`config.mk`:
```
export PLATFORM = ihp-sg13g2
export DESIGN_NAME = ps_responder_flat
export DESIGN_NICKNAME = d
export VERILOG_FILES = /design/src/rtl/ps_responder_pkg.sv /design/src/rtl/ps_responder_if.sv /design/src/rtl/ps_responder.sv /design/src/flat_wrapper.sv
export SDC_FILE = /design/constraint.sdc
export NUM_CORES = 1
export LEC_CHECK = 0
export ABC_AREA = 1
export BUFFER_PORTS_ARGS = -buffer_cell sg13g2_buf_1
export CORE_MARGIN = 17
export CORE_UTILIZATION = 30
export CTS_CLUSTER_DIAMETER = 50
export CTS_CLUSTER_SIZE = 5
export DETAILED_ROUTE_END_ITERATION = 8
export PLACE_DENSITY = 0.58
export SLEW_MARGIN = 20
export SYNTH_ARGS = -nofsm -noshare
export SYNTH_HDL_FRONTEND = slang
export SYNTH_SLANG_ARGS = --single-unit
```
`constraint.sdc`:
```
create_clock -name clk -period 1.1 [get_ports clk]
set_input_delay 0.055 -clock clk [delete_from_list [all_inputs] [get_ports clk]]
set_output_delay 0.055 -clock clk [all_outputs]
set_load 0.005 [all_outputs]
```
`src/rtl/ps_responder_pkg.sv`:
```
// ============================================================================
// Package    : ps_pkg
// Description: Shared types, defaults and phase-wrap helper for ps_responder.
// Revision   : 1.0 - initial release
// ============================================================================
`default_nettype none

package ps_pkg;

  // Responder sequencing states
  typedef enum logic [1:0] {
    IDLE     = 2'd0,
    SHIFTING = 2'd1,
    DONE     = 2'd2
  } ps_state_t;

  localparam int PS_DEFAULT_LATENCY = 12;
  localparam int PS_DEFAULT_STEPS   = 56;

  // Width of the phase position and of the latency down-counter
  localparam int PS_PHASE_W = 6;
  localparam int PS_CNT_W   = 8;

  // One step of the phase position with compare-and-wrap at both ends.
  // 'last' is the highest legal position (NUM_STEPS-1).
  function automatic logic [PS_PHASE_W-1:0] ps_step_phase(
    input logic [PS_PHASE_W-1:0] pos,
    input logic                  inc,
    input logic [PS_PHASE_W-1:0] last
  );
    logic [PS_PHASE_W-1:0] nxt;
    if (inc) begin
      nxt = (pos == last) ? '0 : pos + 1'b1;
    end else begin
      nxt = (pos == '0) ? last : pos - 1'b1;
    end
    return nxt;
  endfunction

endpackage

`default_nettype wire

```
`src/rtl/ps_responder_if.sv`:
```
// ============================================================================
// Interface  : ps_responder_if
// Description: Phase-shift request/completion bundle between a requester
//              (master) and ps_responder (slave).
// Revision   : 1.0 - initial release
// ============================================================================
`default_nettype none

interface ps_responder_if;
  import ps_pkg::*;

  logic                  psen;
  logic                  psincdec;
  logic                  drop_done;
  logic                  psdone;
  logic                  busy;
  logic [PS_PHASE_W-1:0] phase_pos;

  // Requester side: issues strobes, observes completion and position
  modport master (
    output psen,
    output psincdec,
    output drop_done,
    input  psdone,
    input  busy,
    input  phase_pos
  );

  // Responder side
  modport slave (
    input  psen,
    input  psincdec,
    input  drop_done,
    output psdone,
    output busy,
    output phase_pos
  );

endinterface

`default_nettype wire

```
`src/rtl/ps_responder.sv`:
```
// ============================================================================
// Module     : ps_responder
// Description: Phase-shift responder. Accepts a single-cycle psen strobe,
//              completes it LATENCY cycles later with a one-cycle psdone
//              pulse and moves phase_pos one step (wrapping modulo
//              NUM_STEPS). Requests arriving while busy are ignored.
//              Optional macro PS_RESP_ERR_EN adds err_sticky/err_count
//              tracking of requests that arrive while busy.
// Revision   : 1.0 - initial release
// ============================================================================
`default_nettype none

module ps_responder
  import ps_pkg::*;
#(
  parameter int LATENCY   = PS_DEFAULT_LATENCY,  // 2..255
  parameter int NUM_STEPS = PS_DEFAULT_STEPS     // 2..64
) (
  input  wire logic                  clk,
  input  wire logic                  rst_in,
  ps_responder_if.slave              ps
`ifdef PS_RESP_ERR_EN
  ,
  output logic                       err_sticky,
  output logic [7:0]                 err_count
`endif
);

  // The counter is loaded with LATENCY-2: one cycle is spent on the accept
  // edge, and the final edge (counter at zero) moves into DONE, so DONE
  // lands exactly LATENCY cycles after the accepting edge.
  localparam logic [PS_CNT_W-1:0]   LOAD_VAL  = PS_CNT_W'(LATENCY - 2);
  localparam logic [PS_PHASE_W-1:0] LAST_STEP = PS_PHASE_W'(NUM_STEPS - 1);

  ps_state_t             state_q, state_d;
  logic [PS_CNT_W-1:0]   cnt_q, cnt_d;
  logic                  dir_q, dir_d;
  logic                  drop_q, drop_d;
  logic [PS_PHASE_W-1:0] phase_q, phase_d;
  logic                  psdone_q, psdone_d;

  // Next-state, counter and phase update for the request sequencer
  always_comb begin
    state_d  = state_q;
    cnt_d    = cnt_q;
    dir_d    = dir_q;
    drop_d   = drop_q;
    phase_d  = phase_q;
    psdone_d = 1'b0;

    case (state_q)
      IDLE: begin
        if (ps.psen) begin
          state_d = SHIFTING;
          cnt_d   = LOAD_VAL;
          dir_d   = ps.psincdec;
          drop_d  = ps.drop_done;
        end
      end

      SHIFTING: begin
        if (cnt_q == '0) begin
          state_d  = DONE;
          psdone_d = ~drop_q;
          if (!drop_q) begin
            phase_d = ps_step_phase(phase_q, dir_q, LAST_STEP);
          end
        end else begin
          cnt_d = cnt_q - 1'b1;
        end
      end

      DONE: begin
        state_d = IDLE;
      end

      default: begin
        state_d = IDLE;
      end
    endcase
  end

  // State and datapath registers; reset also discards an in-flight request
  always_ff @(posedge clk) begin
    if (rst_in) begin
      state_q  <= IDLE;
      cnt_q    <= '0;
      dir_q    <= 1'b0;
      drop_q   <= 1'b0;
      phase_q  <= '0;
      psdone_q <= 1'b0;
    end else begin
      state_q  <= state_d;
      cnt_q    <= cnt_d;
      dir_q    <= dir_d;
      drop_q   <= drop_d;
      phase_q  <= phase_d;
      psdone_q <= psdone_d;
    end
  end

  assign ps.psdone    = psdone_q;
  assign ps.busy      = (state_q != IDLE);
  assign ps.phase_pos = phase_q;

`ifdef PS_RESP_ERR_EN
  // A strobe seen while a request is outstanding (including DONE)
  logic viol_w;
  assign viol_w = ps.psen && (state_q != IDLE);

  logic       err_sticky_q;
  logic [7:0] err_count_q;

  // Sticky violation flag and saturating violation counter
  always_ff @(posedge clk) begin
    if (rst_in) begin
      err_sticky_q <= 1'b0;
      err_count_q  <= 8'd0;
    end else if (viol_w) begin
      err_sticky_q <= 1'b1;
      if (err_count_q != 8'hFF) begin
        err_count_q <= err_count_q + 8'd1;
      end
    end
  end

  assign err_sticky = err_sticky_q;
  assign err_count  = err_count_q;
`endif

endmodule

`default_nettype wire

```
`src/flat_wrapper.sv`:
```
// flat-port wrapper written by rule: the top's interface ports become plain ports
module ps_responder_flat import ps_pkg::*;
#(
  parameter int LATENCY   = PS_DEFAULT_LATENCY,           
  parameter int NUM_STEPS = PS_DEFAULT_STEPS             
)
  (clk, rst_in, ps_psen, ps_psincdec, ps_drop_done, ps_psdone, ps_busy, ps_phase_pos);
  ps_responder_if ps_i ();
  input  wire logic clk;
  input  wire logic rst_in;
  input wire logic [$bits(ps_i.psen)-1:0] ps_psen;
  input wire logic [$bits(ps_i.psincdec)-1:0] ps_psincdec;
  input wire logic [$bits(ps_i.drop_done)-1:0] ps_drop_done;
  output wire logic [$bits(ps_i.psdone)-1:0] ps_psdone;
  output wire logic [$bits(ps_i.busy)-1:0] ps_busy;
  output wire logic [$bits(ps_i.phase_pos)-1:0] ps_phase_pos;
  assign ps_i.psen = ps_psen;
  assign ps_i.psincdec = ps_psincdec;
  assign ps_i.drop_done = ps_drop_done;
  assign ps_psdone = ps_i.psdone;
  assign ps_busy = ps_i.busy;
  assign ps_phase_pos = ps_i.phase_pos;
  ps_responder #(.LATENCY(LATENCY), .NUM_STEPS(NUM_STEPS)) u_core (.clk(clk), .rst_in(rst_in), .ps(ps_i));
endmodule
```
`ihp-sg13g2_excerpts/config.mk`:
```
# From ihp-sg13g2/config.mk (excerpt)
# A value set with ?= is a default, which the design's own settings replace.
export DONT_USE_CELLS += \
sg13g2_lgcp_1 \
sg13g2_sighold \
sg13g2_slgcp_1 \
sg13g2_dfrbp_2
export MIN_ROUTING_LAYER    ?= Metal2
export MAX_ROUTING_LAYER    ?= Metal5
```
`ihp-sg13g2_excerpts/tech.lef`:
```
# From ihp-sg13g2/lef/sg13g2_tech.lef (excerpt)
LAYER Metal1
  TYPE ROUTING ;
  DIRECTION HORIZONTAL ;
  PITCH 0.42 ;
  WIDTH 0.16 ;
END Metal1
LAYER Metal2
  TYPE ROUTING ;
  DIRECTION VERTICAL ;
  PITCH 0.48 ;
  WIDTH 0.20 ;
END Metal2
LAYER Metal3
  TYPE ROUTING ;
  DIRECTION HORIZONTAL ;
  PITCH 0.42 ;
  WIDTH 0.20 ;
END Metal3
LAYER Metal4
  TYPE ROUTING ;
  DIRECTION VERTICAL ;
  PITCH 0.48 ;
  WIDTH 0.20 ;
END Metal4
LAYER Metal5
  TYPE ROUTING ;
  DIRECTION HORIZONTAL ;
  PITCH 0.42 ;
  WIDTH 0.20 ;
END Metal5
# From ihp-sg13g2/lef/sg13g2_stdcell.lef (excerpt)
SITE CoreSite
  CLASS CORE ;
  SIZE 0.48 BY 3.78 ;
END CoreSite
```
`ihp-sg13g2_excerpts/setRC.tcl`:
```
# From ihp-sg13g2/setRC.tcl (excerpt)
# Resistance in kohm and capacitance in pF, per um of wire. Final timing uses extracted values instead.
set_layer_rc -layer Metal2 -resistance 2.53519E-03 -capacitance 1.69121E-04
set_layer_rc -layer Metal3 -resistance 1.54329E-03 -capacitance 1.82832E-04
set_layer_rc -layer Metal4 -resistance 6.31424E-04 -capacitance 1.66454E-04
set_layer_rc -layer Metal5 -resistance 6.84051E-04 -capacitance 8.57431E-05
set_wire_rc -signal -resistance 2.07259E-03 -capacitance 1.73072E-04
set_wire_rc -clock -resistance 2.48603E-03 -capacitance 1.44812E-04
```
`ihp-sg13g2_excerpts/cells.lib`:
```
/* Parts of the Liberty data used for synthesis and timing (excerpt, values as in the source).
   Cells: for some kinds of gate, the type with the most total area after synthesis of the first
   run. Some cells of the worst setup path after synthesis of the first run are included. Delay
   tables are given for some arcs of that path, cut to the rows and columns near its slews and
   loads. The other tables are samples, cut to their first index points. Everything else is left
   out. */
/* ihp-sg13g2/lib/sg13g2_stdcell_typ_1p20V_25C.lib */
library (sg13g2_stdcell_typ_1p20V_25C) {
  delay_model : table_lookup;
  capacitive_load_unit (1,pf);
  leakage_power_unit : "1pW";
  time_unit : "1ns";
  voltage_unit : "1V";
  nom_temperature : 25;
  nom_voltage : 1.2;
  operating_conditions (sg13g2_stdcell_typ_1p20V_25C) {
    process : 1;
    temperature : 25;
    voltage : 1.2;
  }
  power_lut_template (POWER_7x7ds1) {
    variable_1 : input_transition_time;
    variable_2 : total_output_net_capacitance;
  }
  lu_table_template (TIMING_DELAY_7x7ds1) {
    variable_1 : input_net_transition;
    variable_2 : total_output_net_capacitance;
  }
  power_lut_template (passive_POWER_7x1ds1) {
    variable_1 : input_transition_time;
  }
  cell (sg13g2_dfrbpq_1) {
    area : 48.9888;
    cell_leakage_power : 510.516;
    pin (Q) {
      direction : "output";
      function : "IQ";
      timing () {
        related_pin : "CLK";
        timing_sense : non_unate;
        timing_type : rising_edge;
        cell_fall (TIMING_DELAY_7x7ds1) {
          index_1 ("0.0186, 0.0966");
          index_2 ("0.001, 0.0234");
          values ( \
            "0.154285, 0.209118", \
            "0.191894, 0.246853" \
          );
        }
      }
    }
    pin (CLK) {
      direction : "input";
      capacitance : 0.00276968;
      rise_capacitance : 0.00296935;
      fall_capacitance : 0.00253673;
      internal_power () {
        rise_power (passive_POWER_7x1ds1) {
          index_1 ("0.0186, 0.0966");
          values ( \
            "0.0110468, 0.0106605" \
          );
        }
      }
    }
    pin (D) {
      direction : "input";
      capacitance : 0.00141962;
      rise_capacitance : 0.00140953;
      fall_capacitance : 0.00142972;
    }
    pin (RESET_B) {
      direction : "input";
      capacitance : 0.00508666;
      rise_capacitance : 0.00509659;
      fall_capacitance : 0.00507838;
    }
    ff (IQ,IQN) {
      clear : "RESET_B'";
      clocked_on : "CLK";
      next_state : "D";
    }
  }
  cell (sg13g2_inv_1) {
    area : 5.4432;
    cell_leakage_power : 63.0032;
    pin (Y) {
      direction : "output";
      function : "!(A)";
    }
    pin (A) {
      direction : "input";
      capacitance : 0.00286745;
      rise_capacitance : 0.0029192;
      fall_capacitance : 0.00281571;
    }
  }
  cell (sg13g2_nand2_1) {
    area : 7.2576;
    cell_leakage_power : 81.2456;
    pin (Y) {
      direction : "output";
      function : "!(A*B)";
      internal_power () {
        related_pin : "B";
        rise_power (POWER_7x7ds1) {
          index_1 ("0.0186, 0.0966, 0.174");
          index_2 ("0.001, 0.0234");
          values ( \
            "0.00191815, 0.00206323", \
            "0.00176814, 0.00192937", \
            "0.00188254, 0.00186873" \
          );
        }
      }
    }
    pin (A) {
      direction : "input";
      capacitance : 0.00288593;
      rise_capacitance : 0.00292764;
      fall_capacitance : 0.00284422;
    }
    pin (B) {
      direction : "input";
      capacitance : 0.00297812;
      rise_capacitance : 0.00309603;
      fall_capacitance : 0.0028602;
    }
  }
  cell (sg13g2_nand2_2) {
    area : 10.8864;
    pin (Y) {
      direction : "output";
      function : "!(A*B)";
      timing () {
        related_pin : "A";
        timing_sense : negative_unate;
        timing_type : combinational;
        cell_fall (TIMING_DELAY_7x7ds1) {
          index_1 ("0.0186, 0.0966");
          index_2 ("0.001, 0.0468");
          values ( \
            "0.027759, 0.128487", \
            "0.0486642, 0.169885" \
          );
        }
      }
    }
    pin (A) {
      direction : "input";
      capacitance : 0.00559162;
      rise_capacitance : 0.00568422;
      fall_capacitance : 0.00549903;
    }
    pin (B) {
      direction : "input";
      capacitance : 0.00571313;
      rise_capacitance : 0.00595231;
      fall_capacitance : 0.00547395;
    }
  }
  cell (sg13g2_nand3_1) {
    area : 9.072;
    pin (Y) {
      direction : "output";
      function : "!(A*B*C)";
      timing () {
        related_pin : "A";
        timing_sense : negative_unate;
        timing_type : combinational;
        cell_fall (TIMING_DELAY_7x7ds1) {
          index_1 ("0.0186, 0.0966, 0.174");
          index_2 ("0.001, 0.0234");
          values ( \
            "0.0439296, 0.180243", \
            "0.0694206, 0.217081", \
            "0.0856332, 0.252329" \
          );
        }
      }
    }
    pin (A) {
      direction : "input";
      capacitance : 0.00287977;
      rise_capacitance : 0.00291574;
      fall_capacitance : 0.0028438;
    }
    pin (B) {
      direction : "input";
      capacitance : 0.00300949;
      rise_capacitance : 0.00311491;
      fall_capacitance : 0.00290407;
    }
    pin (C) {
      direction : "input";
      capacitance : 0.00297917;
      rise_capacitance : 0.00310025;
      fall_capacitance : 0.00285809;
    }
  }
  cell (sg13g2_nor2_2) {
    area : 10.8864;
    pin (Y) {
      direction : "output";
      function : "!(A+B)";
      timing () {
        related_pin : "A";
        timing_sense : negative_unate;
        timing_type : combinational;
        cell_rise (TIMING_DELAY_7x7ds1) {
          index_1 ("0.0186, 0.0966");
          index_2 ("0.001, 0.0234");
          values ( \
            "0.0393946, 0.106203", \
            "0.0627281, 0.136898" \
          );
        }
      }
    }
    pin (A) {
      direction : "input";
      capacitance : 0.00580332;
      rise_capacitance : 0.0057576;
      fall_capacitance : 0.00584904;
    }
    pin (B) {
      direction : "input";
      capacitance : 0.00560432;
      rise_capacitance : 0.00575112;
      fall_capacitance : 0.00545751;
    }
  }
  cell (sg13g2_nor2b_2) {
    area : 12.7008;
    pin (Y) {
      direction : "output";
      function : "!(A+!B_N)";
      timing () {
        related_pin : "B_N";
        timing_sense : positive_unate;
        timing_type : combinational;
        cell_rise (TIMING_DELAY_7x7ds1) {
          index_1 ("0.0186, 0.0966, 0.174");
          index_2 ("0.001, 0.0468");
          values ( \
            "0.0785573, 0.213982", \
            "0.116584, 0.252127", \
            "0.14183, 0.278166" \
          );
        }
      }
    }
    pin (A) {
      direction : "input";
      capacitance : 0.00567165;
      rise_capacitance : 0.00582798;
      fall_capacitance : 0.00551533;
    }
    pin (B_N) {
      direction : "input";
      capacitance : 0.00268047;
      rise_capacitance : 0.00272502;
      fall_capacitance : 0.00263592;
    }
  }
  cell (sg13g2_nor3_2) {
    area : 16.3296;
    pin (Y) {
      direction : "output";
      function : "!(A+B+C)";
      timing () {
        related_pin : "C";
        timing_sense : negative_unate;
        timing_type : combinational;
        cell_rise (TIMING_DELAY_7x7ds1) {
          index_1 ("0.0966, 0.174");
          index_2 ("0.001, 0.0468");
          values ( \
            "0.0695274, 0.282839", \
            "0.0837911, 0.313448" \
          );
        }
      }
    }
    pin (A) {
      direction : "input";
      capacitance : 0.00575969;
      rise_capacitance : 0.00569391;
      fall_capacitance : 0.00582547;
    }
    pin (B) {
      direction : "input";
      capacitance : 0.0057518;
      rise_capacitance : 0.00575015;
      fall_capacitance : 0.00575344;
    }
    pin (C) {
      direction : "input";
      capacitance : 0.00557185;
      rise_capacitance : 0.00574315;
      fall_capacitance : 0.00540054;
    }
  }
}
```
# The excerpt's cells in the synthesized netlist of the first run
# synth_cell_usage
cell	count	total_area_um2
dfrbpq_1	19	930.8
nand2_1	39	283.0
inv_1	22	119.8
nand3_1	10	90.7
nor2b_2	5	63.5
nor3_2	3	49.0
nand2_2	2	21.8
nor2_2	1	10.9
types not in the excerpt (11)	57	535.2
all cells	158	2104.6

# Slew, load and delay along the worst setup path after synthesis of the first run
# No wires, ideal clock.
# synth_launch
kind	register -> register
launch_clock_arrival_ns	0.0000
# synth_arcs
cell	arc	edge_in_out	input_slew_ns	load_cap_pF	cell_delay_ns
dfrbpq_1	CLK to Q	rise to fall	0.0000	0.0115	0.1710
nor2_2	A to Y	fall to rise	0.0446	0.0169	0.0964
nand3_1	A to Y	rise to fall	0.0899	0.0108	0.1313
nor3_2	C to Y	fall to rise	0.1198	0.0094	0.1137
nand3_1	A to Y	rise to fall	0.1084	0.0137	0.1574
nand2_2	A to Y	fall to rise	0.1441	0.0203	0.0888
nand2_2	A to Y	rise to fall	0.0724	0.0229	0.0972
nand2_1	A to Y	fall to rise	0.0856	0.0027	0.0471
nor2b_2	B_N to Y	rise to rise	0.0356	0.0014	0.0880
# synth_path_end
arrival_time_ns	0.9910
required_time_ns	0.9805
path_slack_ns	-0.0105

==> results.cfg, run 1 <==
[sta]
fin_skew_ps = 2.018
worst_pin_slew_ps = 195.9
fmax_mhz = 890.5
drv_fanout = 0
period_share = 1.021
drv_slew = 0
fin_ws_ps = -22.94
finalSetupViolations = 8
rsz0062_at_grt = yes
max_slew_margin = 0.9219
period_needed_ps = 1123
hold_viol = 0

[detailed_routing]
drc_errors = 0
route.final.wire_length_mm = 3.548
metal4_wirelength_um = 44
drtIter0Drc = 48
viasPerCell = 4.874
drt_pre_antenna_iters = 4
vias = 1087
wl_metal3_mm = 1.577
drt-metal2-wl_mm = 1.926
wl_per_cell_um = 15.91
ant_nets = 0

[placement]
io_buffers = 12
dp.cells = 208
place_congestion = 0.4468
placedInstanceArea_um2 = 2480
dp_hpwl_mm = 2.662

[critical_path]
cpMaxStageDelayCell = dfrbpq_2
worstPathCellList = nor2_2 -> nand3_1 -> nor3_2 -> nand3_1 -> buf_4 -> nor3_2 -> buf_2 -> nand2_2 -> nor2b_1
crit_fanout = 4
worst_setup_path_start_kind = flip-flop
critPathTopFamily = simple AND/OR/NAND/NOR gates
max_stage_delay_ps = 190
crit_type = reg -> reg
endpoint_kind = flip-flop
critPathBufInv = 2
crit_arrival_ps = 1210
required_ps = 1180

[logic_synthesis]
netlist_instances = 158
ys.flop_type = dfrbpq_1
ys.warnings.count = 1
seq_area_frac_synth = 0.4423
avgSynthCellArea_um2 = 13.32
synth-seq-cells = 19
syn_area_um2 = 2105
ys_types = 19

[global_routing]
metal4_usage = 0
grt_usage = 0.03897
grt_max_degree = 9
grt_util_metal2 = 0.09809
top_usage_layer = Metal2
grtUsagemetal3 = 0.06221
grt_pass1_vias = 1107
overflow = 0
antenna_found_initial = 0
grt_pass1_wl_mm = 5.904

[finish]
nets = 227
seq_area_um2 = 934.4
post-route-util = 0.4096
instances_no_fill = 223
syn_to_final_growth_pct = 28.28
multi_input_area_um2 = 1096
layout-drive-gt1-share = 0.1839
diodes = 0
n_fill_cell = 441
final_cell_area_um2 = 2700

[floorplan]
fp.coreArea_um2 = 6592
io-pin-count = 13
dieArea_um2 = 13870
taps = 0
die_w_um = 117.8
die_h_um = 117.8
rows = 21
start_util = 0.3193

[status]
status = complete, but fails checks
violations = setup timing

[clock_tree]
cts_tree = done
clkTransAtPathRegs_ps = 40
clk_latency_ps = 190
cts-htree-levels = 2
cts.path.max_buffers = 2
cts-root-buf = buf_4
cts_buffers = 5
cts.sinks = 19
ctsHoldBuffers = 0

[power_and_ir_drop]
p_per_area_nw_per_um2 = 747.2
peakVddDrop_mv = 4.981
power_leakage_uw = 0.2483

[worst_hold_path]
hp-class = in -> reg

[job]
drv_cap = 0
[per-stage QoR]
stage	total power (uW)	hold WS [ps]	setup WS [ps]	TNS, ps
after CTS	1977	59.75	-48.24	-333.4
after global placement	1611	269.8	-15.21	-20.17
after floorplan	1452	110.9	-7.106	-35.02
after detailed placement	1607	269.5	-27.80	-113.3
final	2017	58.28	-22.94	-92.28
after global routing	2143	64.47	-125.0	-1514
[synthesized netlist by cell type, drive strengths merged (2+ instances only)]
cell | count | share of area
nand2 | 41 | 0.14
inv | 22 | 0.057
dfrbpq | 19 | 0.44
nor2b | 15 | 0.073
nor2 | 13 | 0.047
nand3 | 10 | 0.043
a21oi | 9 | 0.039
o21ai | 9 | 0.039
xnor2 | 7 | 0.048
nor3 | 5 | 0.032
a22oi | 2 | 0.010
buf | 2 | 0.0069
nand4 | 2 | 0.010
[worst paths after layout]
check	from	end	slack, ps	cells after the start
hold reg to reg	u_core.drop_q	u_core.drop_q	330	2
setup / recovery	u_core.cnt_q[0]	u_core.ps.phase_pos[3]	-20	9
hold / removal	rst_in	u_core.state_q[0]	60	2
setup reg to reg	u_core.cnt_q[0]	u_core.ps.phase_pos[3]	-20	9
[worst register-to-register path, stage by stage (launching register included)]
cell      delay [ps]
dfrbpq_2         190
nor2_2            70
nand3_1          110
nor3_2           100
nand3_1           90
buf_4            100
nor3_2            90
buf_2            140
nand2_2           60
nor2b_1           70
[timing repair]
action	CTS	global route
pin swaps	1	1
gates resized for setup	0	19
setup endpoints to repair	11	15
setup buffers	2	5
[per-layer routing]
layer / up-vias / share of wire
Metal3: 10 / 0.44
Metal1: 621 / -
Metal4: 0 / 0.012
Metal5: - / 0
Metal2: 456 / 0.54
[cells in the final DEF, fill, tap and decap left out, types with 8 or more instances in the layout]
| cell | n |
|---|---|
| nand3_1 | 10 |
| nor2b_1 | 9 |
| tiehi | 19 |
| nand2_2 | 16 |
| o21ai_1 | 9 |
| buf_1 | 37 |
| inv_1 | 23 |
| a21oi_1 | 8 |
| nand2_1 | 25 |
| nor2_1 | 11 |
| dfrbpq_1 | 17 |
[layout make-up]
cell class / count / area share
inverter: 22 / 0.04435
clock inverter: 1 / 0.002016
sequential: 19 / 0.3461
multi-input combinational: 114 / 0.4059
timing repair buffer: 41 / 0.1183
clock buffer: 7 / 0.03226
tie: 19 / 0.05108
[state kept, by name, indices dropped and copies added, names as in the netlist]
register	flops
u_core.ps.phase_pos	6
u_core.dir_q	1
u_core.drop_q	1
u_core.cnt_q	8
u_core.ps.psdone	1
u_core.state_q	2
[power by group]
group / total (uW) / switching (uW) / internal, uW
Combinational: 576 / 310 / 265
Sequential: 1090 / 33.3 / 1050
Clock: 356 / 166 / 190
[cells by family (layout without fill, tap and decap cells)]
| logic type | Yosys count | count (layout) | synth area share |
|---|---|---|---|
| buffers and inverters | 24 | 71 | 0.06380 |
| xor gates and xnor gates | 7 | 7 | 0.04828 |
| and+or+nand+nor | 87 | 87 | 0.3543 |
| DFF | 19 | 19 | 0.4423 |
| AOI/OAI and AO/OA | 20 | 20 | 0.08790 |
| other | 1 | 19 | 0.003448 |
Note: power is estimated with default switching activity, not from simulation.
==> run 2: changes to the inputs <==
--- a/config.mk
+++ b/config.mk
@@ -13,5 +13,5 @@
 export CTS_CLUSTER_SIZE = 5
 export DETAILED_ROUTE_END_ITERATION = 8
-export PLACE_DENSITY = 0.58
+export PLACE_DENSITY = 0.5
 export SLEW_MARGIN = 20
 export SYNTH_ARGS = -nofsm -noshare
==> constraint.sdc (replaced) <==
create_clock -name clk -period 1.1 [get_ports clk]
set_input_delay 0.165 -clock clk [delete_from_list [all_inputs] [get_ports clk]]
set_output_delay 0.165 -clock clk [all_outputs]
set_load 0.005 [all_outputs]
==> results.cfg, run 2 (synthesis gave the netlist of run 1 again) <==
[critical_path]
max_stage_delay_ps = 190
worst_setup_path_start_kind = flip-flop
reg2reg_from = u_core.cnt_q[1]
worstPathCellList = nor2_2 -> nand3_1 -> nor3_2 -> nand3_1 -> buf_4 -> nand2_2 -> nand2_2 -> buf_2 -> nand2_1 -> nor2b_2
crit_arrival_ps = 1270
worstSetupStartpoint = u_core.cnt_q[1]
cpMaxStageDelayCell = dfrbpq_2
required_ps = 1170
endpoint_kind = flip-flop
critPathBufInv = 2
r2r_end = u_core.cnt_q[5]
rr_worst_depth = 10
crit_type = reg -> reg
critPathTopFamily = simple AND/OR/NAND/NOR gates
ff2ff_setup_slack_ps = -100
crit_fanout = 3

[detailed_routing]
drt-metal2-wl_mm = 2.049
wl_metal3_mm = 1.678
viasPerCell = 4.965
vias = 1132
wl_per_cell_um = 17.02
drtIter0Drc = 79
route.final.wire_length_mm = 3.881
ant_nets = 0
drt_pre_antenna_iters = 4
drc_errors = 0
metal4_wirelength_um = 153

[clock_tree]
cts_tree = done
cts-root-buf = buf_4
cts.sinks = 19
clk_latency_ps = 190
cts_buffers = 5
clkTransAtPathRegs_ps = 40
cts.path.max_buffers = 2
cts-htree-levels = 2

[placement]
place_ws_ps = -81.58
place_congestion = 0.4861
io_buffers = 12
dp_hpwl_mm = 2.856
dp.cells = 208

[power_and_ir_drop]
p_per_area_nw_per_um2 = 759.7
p_switching_uw = 530.1
p_sw_frac = 0.2571
seq_power_share = 0.528
p_clk_frac = 0.172
power_leakage_uw = 0.2491
p_int_uw = 1532
combPwrFrac = 0.300
power_uw = 2062
peakVddDrop_mv = 5.431

[worst_hold_path]
hold_depth = 3
hp-class = in -> reg
min-delay-start = ps_drop_done
min_to = u_core.drop_q

[finish]
syn_to_final_growth_pct = 28.97
nets = 232
layout-drive-gt1-share = 0.1667
max_flop_register = u_core.cnt_q
mostFrequentLayoutCells = buf_1 (38), nand2_1 (34), inv_1 (20)
largest_register_ffs = 8
instances_no_fill = 228
diodes = 0
final_common_cell = buf_1

[floorplan]
io-pin-count = 13
rows = 21
dieArea_um2 = 13870
start_util = 0.3193
fp.coreArea_um2 = 6592
die_h_um = 117.8
die_w_um = 117.8
taps = 0

[global_routing]
grt_usage = 0.04302
grt_pass1_wl_mm = 6.559
overflow = 0
grt_pass1_vias = 1126
antenna_found_initial = 0
grt_max_degree = 9

[sta]
drv_fanout = 0
finalSetupViolations = 16
fmax_mhz = 835.2
rsz0062_at_grt = yes
period_needed_ps = 1197
fin_hold_ws_ps = 168.2
hold_viol = 0
drv_slew = 0
fin_ws_ps = -97.34
worst_pin_slew_ps = 201.6
max_slew_margin = 0.9196
period_share = 1.088
fin_skew_ps = 6.163

[job]
drv_cap = 0

[status]
status = complete, but fails checks
violations = setup timing
-- run 2: power groups by stage --
| stage | registers (uW) | logic, uW | clock network (uW) |
|---|---|---|---|
| final | 1090 | 618 | 355 |
| after global routing | 1100 | 703 | 398 |
| after CTS | 1090 | 581 | 369 |
| after detailed placement | 1100 | 516 | 0 |
| after global placement | 1100 | 516 | 0 |
| after floorplan | 1090 | 360 | 0 |
-- run 2: worst register-to-register path: stages (launching register included) --
cell and delay, ps:
dfrbpq_2 190, nor2_2 80, nand3_1 130, nor3_2 130, nand3_1 120, buf_4 110
nand2_2 40, nand2_2 60, buf_2 100, nand2_1 40, nor2b_2 90
-- run 2: timing repair --
action | 4_1_cts | 5_1_grt
pin swaps | 2 | 6
setup endpoints to repair | 16 | 17
hold buffers | 0 | 0
resized for setup | 4 | 9
setup buffers | 11 | 4
-- run 2: routing by layer --
layer	global-route usage	share of wire
Metal2	0.1128	0.53
Metal3	0.06530	0.43
Metal5	0	0
Metal4	0	0.039
-- run 2: how the worst max path moves through the flow --
stage | end | slack (ps) | cells after the start
2_1_floorplan | u_core.cnt_q[2] | -7 | 8
3_3_place_gp | u_core.ps.phase_pos[4] | -50 | 7
3_5_place_dp | u_core.ps.phase_pos[2] | -80 | 7
4_1_cts | u_core.ps.phase_pos[2] | -70 | 9
5_1_grt | u_core.cnt_q[6] | -210 | 10
6_report | u_core.cnt_q[5] | -100 | 10
-- run 2: final cells by class --
cell class	count	area (um2)
Fill cell	439	3877
Multi-Input combinational cell	114	1061
Sequential cell	19	934.4
Timing Repair Buffer	46	362.9
Tie cell	19	137.9
Inverter	22	125.2
Clock buffer	7	87.09
Clock inverter	1	5.443
-- run 2: per-stage QoR --
step,TNS [ps],area (um2),utilization
2_1_floorplan,-35.02,2237,-
3_3_place_gp,-151.4,2475,0.3754
3_5_place_dp,-645.2,2475,0.3754
4_1_cts,-536.2,2665,0.4043
5_1_grt,-2925,2714,0.4118
6_report,-1057,2714,0.4118
==> run 3: changes to the inputs <==
CORE_UTILIZATION = 52   (was 30)
PLACE_DENSITY = 0.78   (was 0.5)
==> results.cfg, run 3 (synthesis gave the netlist of run 1 again) <==
[status]
status = complete, but fails checks
violations = setup timing

[floorplan]
die_h_um = 97.62
start_util = 0.5534
rows = 16
die_w_um = 97.62
io-pin-count = 13
fp.coreArea_um2 = 3803
dieArea_um2 = 9530
taps = 0

[sta]
drv_fanout = 0
worst_pin_slew_ps = 243.5
drv_slew = 0
hold_viol = 0
rsz0062_at_grt = yes
fin_hold_ws_ps = 177.0
period_share = 1.122
fin_ws_ps = -134.1
fin_skew_ps = 19.20
max_slew_margin = 0.9029
fmax_mhz = 810.3
period_needed_ps = 1234
finalSetupViolations = 16

[worst_hold_path]
hold_depth = 2
hp-class = in -> reg
min-delay-start = rst_in
min_to = u_core.state_q[0]

[critical_path]
crit_type = reg -> reg
rr_worst_depth = 9
critPathTopFamily = simple AND/OR/NAND/NOR gates
worst_setup_path_start_kind = flip-flop
crit_arrival_ps = 1310
required_ps = 1180
cpMaxStageDelayCell = dfrbpq_2
endpoint_kind = flip-flop
crit_fanout = 7
r2r_end = u_core.ps.phase_pos[5]
max_stage_delay_ps = 210
worstPathCellList = nor2_2 -> buf_1 -> nand4_1 -> nor3_2 -> nand4_1 -> buf_4 -> nand2_2 -> nand2_2 -> nor2b_1
reg2reg_from = u_core.cnt_q[1]
worstSetupStartpoint = u_core.cnt_q[1]
critPathBufInv = 2
ff2ff_setup_slack_ps = -130

[finish]
nets = 231
largest_register_ffs = 8
mostFrequentLayoutCells = buf_1 (39), nand2_1 (23), inv_1 (20)
layout-drive-gt1-share = 0.2247
syn_to_final_growth_pct = 32.41
n_fill_cell = 162
instances_no_fill = 227
final_common_cell = buf_1
max_flop_register = u_core.cnt_q
diodes = 0

[detailed_routing]
route.final.wire_length_mm = 4.184
drt_pre_antenna_iters = 4
wl_per_cell_um = 18.43
vias = 1214
viasPerCell = 5.348
drc_errors = 0
drt-metal2-wl_mm = 2.242
metal4_wirelength_um = 241
wl_metal3_mm = 1.700
ant_nets = 0
drtIter0Drc = 141

[global_routing]
overflow = 0
metal4_usage = 0
antenna_found_initial = 0
grt_pass1_wl_mm = 6.436
grt_max_degree = 9
grt_usage = 0.06156
grt_pass1_vias = 1119
top_usage_layer = Metal2
grtUsagemetal3 = 0.08861
grt_util_metal2 = 0.1682

[power_and_ir_drop]
p_clk_frac = 0.132
peakVddDrop_mv = 6.792
power_leakage_uw = 0.08293
seq_power_share = 0.528
combPwrFrac = 0.340
power_uw = 2058
p_per_area_nw_per_um2 = 738.6
p_switching_uw = 574.8
p_sw_frac = 0.2793
p_int_uw = 1483

[job]
drv_cap = 0

[placement]
dp.cells = 203
io_buffers = 12
place_congestion = 0.4392
dp_hpwl_mm = 2.747

[clock_tree]
cts.path.max_buffers = 2
ctsHoldBuffers = 0
cts_tree = done
clkTransAtPathRegs_ps = 70
clk_latency_ps = 210
cts-root-buf = buf_2
cts.sinks = 19
cts_buffers = 5
cts-htree-levels = 2
## run 3: layout make-up
cell class	count	area [um2]	share of cell area
flip-flops and latches	19	934.4	0.3353
inverters	22	136.1	0.04883
tie cells	19	137.9	0.04948
repair buffers	45	395.5	0.1419
clock buffers	7	59.88	0.02148
multi-input cells	114	1118	0.4010
clock inverters	1	5.443	0.001953
## run 3: worst max path at each step
stage | depth (start not counted) | to | slack (ps)
2_1_floorplan | 8 | u_core.cnt_q[2] | -7
3_3_place_gp | 7 | u_core.ps.phase_pos[5] | -10
3_5_place_dp | 7 | u_core.ps.phase_pos[5] | -40
4_1_cts | 8 | u_core.cnt_q[2] | -40
5_1_grt | 9 | u_core.ps.phase_pos[4] | -240
6_report | 9 | u_core.ps.phase_pos[5] | -130
## run 3: metrics by stage
step / util / setup slack (ps) / area (um2) / setup TNS (ps)
after floorplan: - / -7.106 / 2237 / -35.02
after global placement: 0.6403 / -12.16 / 2435 / -12.16
after detailed placement: 0.6403 / -37.93 / 2435 / -306.1
after CTS: 0.6775 / -35.28 / 2576 / -262.6
after global routing: 0.7328 / -240.6 / 2787 / -2830
final: 0.7328 / -134.1 / 2787 / -1597
## run 3: routing by layer
layer   share of wire  vias to the layer above
Metal2           0.54                      526
Metal4          0.058                        0
Metal1              -                      629
Metal5              0                        -
Metal3           0.41                       59
## run 3: worst reg2reg max path: stages, from the launching register on
cell	delay (ps)
dfrbpq_2	210
nor2_2	70
buf_1	90
nand4_1	180
nor3_2	140
nand4_1	130
buf_4	140
nand2_2	40
nand2_2	40
nor2b_1	60
## run 3: power by group through the flow
| stage | clock network, uW | logic (uW) | registers (uW) |
|---|---|---|---|
| 6_report | 271 | 699 | 1090 |
| 5_1_grt | 310 | 766 | 1090 |
| 4_1_cts | 272 | 533 | 1090 |
| 3_5_place_dp | 0 | 490 | 1100 |
| 3_3_place_gp | 0 | 477 | 1100 |
| 2_1_floorplan | 0 | 360 | 1090 |
## run 3: timing repair
| action | CTS | global route |
|---|---|---|
| setup buffers | 6 | 14 |
| pin swaps | 2 | 7 |
| resized for setup | 6 | 28 |
| endpoints found under the setup margin | 12 | 17 |
| cloned | 0 | 0 |
